**src/rtl/fetch.sv**
```systemverilog
// LC-3b instruction fetch stage: owns the fetch PC, issues word reads,
// buffers returned words in a small FIFO and presents them to decode.
module fetch #(
  parameter logic [15:0] RESET_PC = 16'h0000,
  parameter int unsigned DEPTH    = 2
) (
  input  logic        clk,
  input  logic        reset,
  input  logic        stall,
  input  logic        redirect,
  input  logic [15:0] redirect_pc,
  output logic        imem_read,
  output logic [15:0] imem_address,
  input  logic        imem_resp,
  input  logic [15:0] imem_rdata,
  output logic [15:0] npc,
  output logic [15:0] ir,
  output logic        valid
);

  localparam int unsigned AW = $clog2(DEPTH);
  localparam int unsigned CW = AW + 1;
  localparam logic [CW-1:0] FULL = CW'(DEPTH);

  typedef enum logic [1:0] {
    IDLE,
    FETCH,
    DISCARD
  } state_e;

  state_e        state_q, state_d;
  logic [15:0]   req_addr_q, req_addr_d;
  logic [15:0]   tgt_q, tgt_d;
  logic [CW-1:0] count_q, count_d;
  logic [AW-1:0] wr_ptr_q, wr_ptr_d;
  logic [AW-1:0] rd_ptr_q, rd_ptr_d;
  logic [15:0]   npc_mem_q [DEPTH];
  logic [15:0]   ir_mem_q  [DEPTH];

  logic [15:0]   rpc;
  logic [15:0]   req_next;
  logic          pop;
  logic          push;
  logic          flush;
  logic [CW-1:0] cnt_pop;
  logic [CW-1:0] cnt_push_pop;

  assign rpc          = {redirect_pc[15:1], 1'b0};
  assign req_next     = req_addr_q + 16'd2;
  assign valid        = (count_q != '0);
  assign pop          = valid & ~stall & ~redirect;
  assign push         = (state_q == FETCH) & imem_resp & ~redirect;
  assign cnt_pop      = count_q - CW'(pop);
  assign cnt_push_pop = count_q + CW'(1) - CW'(pop);

  assign imem_read    = (state_q == FETCH) | (state_q == DISCARD);
  // req_addr is left untouched on a redirect that enters DISCARD,
  // so it still names the read that is in flight.
  assign imem_address = req_addr_q;

  assign npc = npc_mem_q[rd_ptr_q];
  assign ir  = ir_mem_q[rd_ptr_q];

  always_comb begin
    state_d    = state_q;
    req_addr_d = req_addr_q;
    tgt_d      = tgt_q;
    flush      = 1'b0;
    unique case (state_q)
      IDLE: begin
        if (redirect) begin
          flush      = 1'b1;
          req_addr_d = rpc;
          state_d    = FETCH;
        end else if (cnt_pop < FULL) begin
          state_d = FETCH;
        end
      end
      FETCH: begin
        if (redirect && imem_resp) begin
          flush      = 1'b1;
          req_addr_d = rpc;
        end else if (redirect) begin
          flush   = 1'b1;
          tgt_d   = rpc;
          state_d = DISCARD;
        end else if (imem_resp) begin
          req_addr_d = req_next;
          if (cnt_push_pop >= FULL) begin
            state_d = IDLE;
          end
        end
      end
      DISCARD: begin
        if (redirect) begin
          flush = 1'b1;
          tgt_d = rpc;
        end
        if (imem_resp) begin
          req_addr_d = redirect ? rpc : tgt_q;
          state_d    = FETCH;
        end
      end
      default: state_d = IDLE;
    endcase
  end

  always_comb begin
    count_d  = count_q + CW'(push) - CW'(pop);
    wr_ptr_d = wr_ptr_q + AW'(push);
    rd_ptr_d = rd_ptr_q + AW'(pop);
    if (flush) begin
      count_d  = '0;
      wr_ptr_d = wr_ptr_q;
      rd_ptr_d = wr_ptr_q;
    end
  end

  always_ff @(posedge clk or posedge reset) begin
    if (reset) begin
      state_q    <= IDLE;
      req_addr_q <= RESET_PC;
      tgt_q      <= '0;
      count_q    <= '0;
      wr_ptr_q   <= '0;
      rd_ptr_q   <= '0;
    end else begin
      state_q    <= state_d;
      req_addr_q <= req_addr_d;
      tgt_q      <= tgt_d;
      count_q    <= count_d;
      wr_ptr_q   <= wr_ptr_d;
      rd_ptr_q   <= rd_ptr_d;
    end
  end

  always_ff @(posedge clk or posedge reset) begin
    if (reset) begin
      for (int i = 0; i < DEPTH; i++) begin
        npc_mem_q[i] <= '0;
        ir_mem_q[i]  <= '0;
      end
    end else if (push) begin
      npc_mem_q[wr_ptr_q] <= req_next;
      ir_mem_q[wr_ptr_q]  <= imem_rdata;
    end
  end

endmodule

```
**config.mk**
```make
export PLATFORM = asap7
export DESIGN_NAME = fetch
export DESIGN_NICKNAME = d
export VERILOG_FILES = /design/src/rtl/fetch.sv
export SDC_FILE = /design/constraint.sdc
export NUM_CORES = 1
export LEC_CHECK = 0
export ABC_AREA = 1
export ABC_CLOCK_PERIOD_IN_PS = 356
export BUFFER_PORTS_ARGS = -buffer_cell BUFx2_ASAP7_75t_R
export CAP_MARGIN = 5
export CORE_ASPECT_RATIO = 0.7
export CORE_MARGIN = 1.2
export CORE_UTILIZATION = 55
export CORNER = TC
export DETAILED_ROUTE_END_ITERATION = 8
export PLACE_DENSITY = 0.78
export SYNTH_ARGS = -nofsm -noshare
export SYNTH_HDL_FRONTEND = slang
export SYNTH_SLANG_ARGS = --single-unit
```
**constraint.sdc**
```tcl
# times in ps, capacitances in fF
create_clock -name clk -period 356 [get_ports clk]
set_input_delay 71.2 -clock clk [delete_from_list [all_inputs] [get_ports clk]]
set_output_delay 71.2 -clock clk [all_outputs]
set_load 10 [all_outputs]
```
# Word-level counts from Yosys, hierarchy flattened
# Index checks and enable logic that the tools add are counted.
# totals
regBits	102
input_bits	37
out_inout_bits	50
elab_cells	84
# classes
add_sub_neg	8
order_cmp	5
eq_ne	10
mux	32
n_bitwise	9
n_reduce_logical	10
# op_table
op	n
$mux 16	14
$bwmux 32	2
$pmux 16 s3	1
$pmux 16 s2	1
$add 16x2->16 const B	1
$demux 16 s1	1
$mux 2	8
$reduce_and 5->1	2
$ne 3x2->1 const B	3
$ge 2x2->1 const B	3
$ne 2x2->1 const B	3
$ne 3x3->1 const B	2
$pmux 2 s3	1
$sub 2x1->2	3
$and 1x1->1	4
$not 1->2	2
$reduce_bool 2->1	2
$mux 1	3
$reduce_bool 3->1	1
$add 1x1->1	2
$add 2x1->2	1
$add 2x1->2 const B	1
$eq 2x1->1 const B	1
$eq 2x2->1 const B	1
other kinds (9)	11

# Longest topological paths before layout
# Gate-level depths: netlist of run 1.
# depth
word_depth	10
depth_mapped	9
mapped_depth_nobuf	8

# Worst setup path after synthesis of run 1
# No wires, ideal clock.
# synth_timing
path_type	register to output
from	register rd_ptr_q
to	output port ir[0]
arrival_time_ps	245.6
required_ps	284.8
setup_slack_ps	39.2
stages_incl_launch_ff	5
n_path_buf	2
cell_sequence	DFFASRHQNx1 > BUFx2 > INVx1 > BUFx2 > AOI21x1
# synth_between
elab_chain_cells	4
# synth_rtl
element	line	source
from (decl)	36	logic [AW-1:0] rd_ptr_q, rd_ptr_d;
from (signal assigned)	133	rd_ptr_q <= rd_ptr_d;
$not 1->2 (implied by the code)	62	assign ir = ir_mem_q[rd_ptr_q];
$mux 16 (implied by the code) (3 in series)	62	
to (decl)	17	output logic [15:0] ir,
# No other way between the ends. The select of a mux whose other input is x is not followed.

# Worst setup path after layout of run 1
# layout_timing
from	register rd_ptr_q
to	output port ir[1]
# The elaborated chain is that of the path after synthesis.

==> impl_metrics.toml, run 1 <==
[logic_synthesis]
synth.avg_cell_area_um2 = 0.146
synth_compound_area_share_pct = 22.9
synth_xor_area_share_pct = 2.01
synth_top_area_share_pct = 44.1
synthArstFlopShare_pct = 100
synthTopCellsByArea = "DFFASRHQNx1 (44%), NOR2x1 (11%), AOI21x1 (6.8%)"
synth_flop_cell = "DFFASRHQNx1"
synth_top_area_cell = "DFFASRHQNx1"
ys_ff_latch = 102
yosysWarningCount = 1
netlist_area_um2 = 87.8
synth_cell_types = 31
syn_inst = 601
yosys.area_share.simple_pct = 23.8
synth_comb_area_leader = "simple AND/OR/NAND/NOR gates"
synth_fa_ha_area_share_pct = 0
ys_seq_area_share_pct = 44.1

[clock_network]
cts.sinks = 102
cts_tree = "done"
path_clk_slew_ps = 31
clock_latency_ps = 68
clockBufferDepth = 2
cts.htree.levels = 3
hold_buffers = 0
cts-root-buf = "BUFx4"
cts_buffers = 9

[sta]
rsz0062_at_grt = "true"
tightest_slew_ps = 132
hold_viol = 0
finalCriticalPeriod_ps = 346
relSlewSlack_pct = 58.8
fmax_mhz = 2890
min_period_over_period_pct = 97.3
slew_violations = 0
setup_viol = 0
finClkSkew_ps = 4.23

[drt]
ant_nets = 0
first_pass_iters = 3
routed_via_density = 6.92
drtIter0Drc = 154
vias = 5951
drt_wl_total_um = 1710
drc = 0
wl_per_cell_um = 1.98

[placed_design]
placedCellCount = 843
post-dp-hpwl_um = 1250
place.gp.congestion = 0.540
port_buffers = 85
placed_area_um2 = 98.1

[worst_setup_path]
worst-path-stages = 4
worstSetupStartpoint = "rd_ptr_q"
r2r_start = "state_q[0]"
cp.arrival_ps = 275
r2r_cells = 8
cp_max_fo = 39
cp_num_buf_inv = 2
endpoint_kind = "output pin"
cp_slowest_cell = "DFFASRHQNx1"
start_kind = "register"
path_cells = "BUFx6f > AND2x2 > AOI21x1 > BUFx2"
critical_path.endpoint = "ir[1]"
cp_top_family = "buffers and inverters"
worstPathRequired_ps = 285
cpPeakStageDelay_ps = 73
r2r_slack_ps = 42
crit_type = "register to output pin"
r2r-end = "tgt_q[3]"

[finish]
layout_commonest_cell = "NOR2x1"
syn2layout_area_growth_pct = 13.8
stdcell_area_um2 = 99.9
antenna_cells = 0
final_cell_mix = "NOR2x1 (114), DFFASRHQNx1 (102), TIEHIx1 (102)"
drive_gt1_share_pct = 32.0
multi_input_area_um2 = 42.7
n_fill_cell = 816
final_nets = 816
final_cells = 860
regArea_um2 = 38.7

[global_route]
grt_overflow = 0
grt_pass1_wl_um = 2790
grt_pass1_vias = 5578
track_usage_pct = 9.45
grt_max_degree = 65

[floorplanning]
fp-row-count = 38
die_h_um = 13.0
fp.dieW_um = 17.5
core-area_um2 = 154
io_pins = 87
initial_core_util_pct = 57.0
die_area_um2 = 227

[worst_hold_path]
hold_class = "input pin to register"

[power]
ir_drop_mv = 10.1
p_leak_nw = 62.1
p_per_area_nw_per_um2 = 24500

[job]
drv_cap = 0

[status]
outcome = "finished, final reports clean"
routing by layer:
metal / routed length, µm / vias up / GRT usage [%]
M6: 0 / 0 / 0
M5: 55 / 0 / 2.30
M2: 665 / 3336 / 22.8
M3: 821 / 340 / 18.5
M4: 164 / 66 / 2.94
M1: - / 2209 / -
M7: 0 / - / 0
kinds of logic after synthesis:
kind of cell	count (synthesis)
compound gates	186
other cells	1
simple gates	225
flops	102
buf+inv	76
xor+xnor	11
cells in the mapped netlist, drive strengths merged (2+ instances only):
cell type and count:
AND2 54, AND3 8, AO21 99, AO22 3, AOI21 51, AOI211 9
AOI22 4, BUF 35, DFFASRHQN 102, INV 41, NAND2 32, NAND3 7
NOR2 118, NOR3 2, OA21 6, OAI21 14, OR3 2, XOR2 11
power by group:
part           leakage, nW  internal, mW  switching [mW]
sequential            17.7         0.577           0.146
clock                 1.73        0.0554           0.119
combinational         42.6         0.564           0.991
flip-flops by register name (all words and copies together) (netlist names):
| register | flops |
|---|---|
| count_q | 2 |
| imem_address | 16 |
| ir_mem_q | 32 |
| npc_mem_q | 32 |
| rd_ptr_q | 1 |
| state_q | 2 |
| tgt_q | 16 |
| wr_ptr_q | 1 |
how the worst min path moves through the flow:
stage	depth (start not counted)	startpoint	slack (ps)	to
floorplan	1	imem_address[3]	62	imem_address[3]
global placement	1	imem_address[3]	65	imem_address[3]
detailed placement	1	imem_address[3]	65	imem_address[3]
CTS	2	imem_rdata[0]	18	ir_mem_q[0]
global route	2	imem_rdata[0]	16	ir_mem_q[0]
finish	2	imem_rdata[0]	20	ir_mem_q[0]
metrics by stage:
stage          TNS [ps]  total power, mW  setup slack [ps]  util, %  hold WS, ps
5_1_grt           -1.79             2.54            -0.939     64.9         15.6
3_5_place_dp          0             2.29              28.8     63.7         65.4
6_report              0             2.45              9.51     64.9         20.3
2_1_floorplan         0             2.07              13.8        -         61.8
3_3_place_gp          0             2.26              31.1     63.7         64.8
4_1_cts               0             2.46              7.03     64.8         17.5
timing repair:
action,4_1_cts,5_1_grt
setup buffers,0,1
setup endpoints to repair,0,6
resized for setup,0,0
final cells by class:
cell class,count,area share (%)
clock inverters,7,0.788
inverters,41,1.98
multi-input cells,422,42.8
tie cells,102,4.47
well taps,76,2.22
repair buffers,101,8.13
flip-flops and latches,102,38.7
clock buffers,9,0.919
Power figures use the tool's default switching activity.
==> run 2: changes to the inputs <==
RECOVER_POWER = 100   (was unset)
==> impl_metrics.toml, run 2 (synthesis gave the netlist of run 1 again) <==
[worst_setup_path]
path_cells = "BUFx6f > AND2x2 > AOI21x1 > BUFx2"
crit_type = "register to output pin"
cpPeakStageDelay_ps = 73
endpoint_kind = "output pin"
worstPathRequired_ps = 285
cp_max_fo = 39
cp_slowest_cell = "DFFASRHQNx1"
r2r_cells = 8
cp.arrival_ps = 275
start_kind = "register"

[drt]
drt_wl_total_um = 1710
first_pass_iters = 3
wl_per_cell_um = 1.99
vias = 5989
ant_nets = 0
drtIter0Drc = 144
routed_via_density = 6.96
drc = 0

[sta]
setup_viol = 0
finalCriticalPeriod_ps = 346
slew_violations = 42
hold_viol = 0
finClkSkew_ps = 4.32
relSlewSlack_pct = -9.91
rsz0062_at_grt = "true"
fmax_mhz = 2890
tightest_slew_ps = 352
setup_slack_ps = 10.1
min_period_over_period_pct = 97.2

[finish]
post-route-util_pct = 64.5
layout_commonest_cell = "NOR2x1"
final_cell_mix = "NOR2x1 (115), DFFASRHQNx1 (102), TIEHIx1 (102)"
syn2layout_area_growth_pct = 13.3
reg_top3 = "ir_mem_q: 32 flops, npc_mem_q: 32 flops"
final_cells = 860
drive_gt1_share_pct = 31.4
antenna_cells = 0
final_nets = 816

[floorplanning]
initial_core_util_pct = 57.0
io_pins = 87
core-area_um2 = 154
fp-row-count = 38
die_h_um = 13.0
fp.dieW_um = 17.5
die_area_um2 = 227

[global_route]
grt_max_degree = 65
grt_pass1_wl_um = 2790
grt_pass1_vias = 5578
grt_overflow = 0
track_usage_pct = 9.45

[clock_network]
post_cts_resized = 0
cts_buffers = 9
cts.sinks = 102
cts-root-buf = "BUFx4"
clockBufferDepth = 2
hold_buffers = 0
cts.htree.levels = 3
cts_tree = "done"
postCtsSetupBuffers = 0
clock_latency_ps = 68
path_clk_slew_ps = 31

[worst_hold_path]
min_path_cells = 2
hold_class = "input pin to register"

[placed_design]
post-dp-hpwl_um = 1250
dpl_worst_slack_ps = 28.8
place.gp.congestion = 0.540
placedCellCount = 843
port_buffers = 85

[job]
drv_cap = 0

[power]
ir_drop_mv = 10.1
p_per_area_nw_per_um2 = 24600
p_leak_nw = 61.0

[status]
violations = "max-slew violations"
outcome = "finished, violations left"
-- run 2: cell count changes in the layout (fill, tap and decap cells not counted), moves of 2 or more --
| cell | change |
|---|---|
| BUFx2 | +6 |
| BUFx3 | -2 |
| INVx1 | +3 |
| BUFx6f | -4 |
| INVx2 | -2 |
-- run 2: area by class of cell --
type,instances,area (µm²)
Fill cell,824,54.6
Multi-Input combinational cell,422,42.6
Sequential cell,102,38.7
Timing Repair Buffer,101,7.80
Tie cell,102,4.46
Tap cell,76,2.22
Inverter,41,1.92
Clock buffer,9,0.919
Clock inverter,7,0.787
-- run 2: metal layers --
metal / wire [µm] / up-vias / part of all wire [%] / global-route usage, %
M1: - / 2209 / - / -
M2: 665 / 3355 / 39 / 22.8
M3: 820 / 360 / 48 / 18.5
M4: 171 / 65 / 10 / 2.94
M5: 55 / 0 / 3.2 / 2.30
M6: 0 / 0 / 0 / 0
M7: 0 / - / 0 / 0
-- run 2: final timing paths --
kind                                from           end  slack, ps
setup reg to reg              state_q[0]  npc_mem_q[3]         13
min in group asynchronous          reset  ir_mem_q[31]         91
hold / removal             imem_rdata[0]   ir_mem_q[0]         20
setup / recovery                rd_ptr_q       npc[11]         10
max in group asynchronous          reset    state_q[0]         81
hold reg to reg                 tgt_q[0]      tgt_q[0]         64
-- run 2: worst max-delay path: cells and delay by family, from the launching register on --
family	cells	cell delay, ps
AND/OR/NAND/NOR	1	33
flip-flops	1	73
AO/OA/AOI/OAI	1	13
buffers and inverters	2	81
-- run 2: through the flow --
step / cell area [µm²] / power [mW] / hold slack, ps / setup TNS (ps)
3_5_place_dp: 98.1 / 2.29 / 65.4 / 0
6_report: 99.4 / 2.44 / 20.2 / 0
2_1_floorplan: 92.2 / 2.07 / 61.8 / 0
4_1_cts: 99.8 / 2.46 / 17.5 / 0
3_3_place_gp: 98.1 / 2.26 / 64.8 / 0
5_1_grt: 99.4 / 2.53 / 15.6 / -2.15
-- run 2: where the power goes --
part / internal, mW / switching [mW]
combinational: 0.559 / 0.989
sequential: 0.577 / 0.145
clock: 0.0554 / 0.119
==> run 3: changes to the inputs <==
CORE_UTILIZATION = 45   (was 55)
PLACE_DENSITY = 0.66   (was 0.78)
RECOVER_POWER = 50   (was 100)
==> impl_metrics.toml, run 3 (synthesis gave the netlist of run 1 again) <==
[status]
outcome = "finished, violations left"
violations = "max-slew violations"

[sta]
finalCriticalPeriod_ps = 346
relSlewSlack_pct = -28.9
finClkSkew_ps = 5.59
tightest_slew_ps = 413
fin_tns_setup_ps = 0
min_period_over_period_pct = 97.2
fmax_mhz = 2890
slew_violations = 47
hold_viol = 0
setup_viol = 0

[placed_design]
place.gp.congestion = 0.525
post-dp-hpwl_um = 1280
placed_area_um2 = 98.4
port_buffers = 85

[power]
p_per_area_nw_per_um2 = 24700
ir_drop_mv = 14.7
p_leak_nw = 64.4

[finish]
antenna_cells = 0
final_nets = 834
final_cell_mix = "NOR2x1 (115), DFFASRHQNx1 (102), TIEHIx1 (102)"
n_fill_cell = 1004
drive_gt1_share_pct = 33.3
syn2layout_area_growth_pct = 15.8
stdcell_area_um2 = 102
reg_top3 = "ir_mem_q: 32 flops, npc_mem_q: 32 flops"
layout_commonest_cell = "NOR2x1"

[floorplanning]
die_area_um2 = 269
fp-row-count = 42
die_h_um = 14.1
core-area_um2 = 189
fp.dieW_um = 19.1
io_pins = 87
initial_core_util_pct = 46.5

[global_route]
grt_pass1_vias = 5595
grt_overflow = 0
grt_max_degree = 47
grt_pass1_wl_um = 2780
track_usage_pct = 8.05

[clock_network]
cts_buffers = 9
cts_tree = "done"
path_clk_slew_ps = 31
clockBufferDepth = 2
clock_latency_ps = 68
cts.sinks = 102
cts-root-buf = "BUFx4"
cts.htree.levels = 3

[drt]
wl_per_cell_um = 2.01
drc = 0
ant_nets = 0
first_pass_iters = 3
routed_via_density = 6.74
vias = 5976
drt_wl_total_um = 1780
drtIter0Drc = 171

[worst_hold_path]
min_path_cells = 3
min_from = "redirect_pc[3]"
hold_class = "input pin to register"

[worst_setup_path]
worstSetupStartpoint = "rd_ptr_q"
worstPathRequired_ps = 285
crit_type = "register to output pin"
r2r_start = "state_q[0]"
r2r_cells = 8
endpoint_kind = "output pin"
cp_top_family = "buffers and inverters"
cp_max_fo = 19
cp_num_buf_inv = 3
cp.arrival_ps = 275
start_kind = "register"
path_cells = "BUFx6f > BUFx4f > AND2x2 > AOI21x1 > BUFx2"
cp_slowest_cell = "DFFASRHQNx1"
worst-path-stages = 5
cpPeakStageDelay_ps = 66

[job]
drv_cap = 0
-- run 3: cell types whose count changed in the layout (fill, tap and decap cells not counted), sizes merged --
| cell | delta |
|---|---|
| CKINVDC | -1 |
| BUF | +21 |
| INV | -2 |
-- run 3: power breakdown --
part           internal (mW)  switching [mW]  leakage, nW
clock                 0.0731           0.114         2.05
combinational          0.604            1.01         44.6
sequential             0.577           0.142         17.7
total                   1.25            1.26         64.4
-- run 3: worst paths after layout --
kind	endpoint	slack (ps)
min in group asynchronous	ir_mem_q[29]	106
max	ir[2]	10
min	imem_address[3]	20
max in group asynchronous	ir_mem_q[22]	48
min reg2reg	imem_address[3]	64
max reg2reg	npc_mem_q[14]	35
-- run 3: repair_timing --
action / 4_1_cts / 5_1_grt
setup buffers: 0 / 14
hold buffers: 0 / 0
resized for setup: 11 / 8
endpoints found under the setup margin: 32 / 35
cloned: 0 / 2
pin swaps: 0 / 0
-- run 3: routing by layer --
metal  part of all wire (%)  vias up  wire (µm)  global-route usage [%]
M1                        -     2245          -                       -
M2                       40     3329        717                    19.5
M3                       47      341        835                    15.3
M4                      9.8       61        175                    2.66
M5                      3.1        0         55                    2.13
M6                        0        0          0                       0
M7                        0        -          0                       0
-- run 3: final cells by class --
cell class | count | area, µm² | share of cell area, %
clock buffers | 12 | 1.34 | 1.32
clock inverters | 4 | 0.365 | 0.359
inverters | 41 | 2.00 | 1.96
multi-input cells | 422 | 42.7 | 42.0
flip-flops and latches | 102 | 38.7 | 38.0
well taps | 84 | 2.45 | 2.41
tie cells | 102 | 4.46 | 4.39
repair buffers | 119 | 9.68 | 9.52
-- run 3: worst register-to-register path: cells and delay by family (launching register included) --
family | cells | stage delay [ps]
and+or+nand+nor | 4 | 140
AOI/OAI and AO/OA | 1 | 12
DFF | 1 | 59
buffers and inverters | 3 | 93
-- run 3: through the flow --
stage	power, mW	hold slack (ps)	utilization (%)	setup slack (ps)	cells
finish	2.51	20.2	53.9	10.1	886
global route	2.60	17.4	53.9	-0.326	886
CTS	2.48	19.3	53.2	0.266	870
detailed placement	2.29	65.5	52.2	19.8	854
global placement	2.27	65.0	52.2	24.3	854
floorplan	2.07	61.8	-	13.8	702
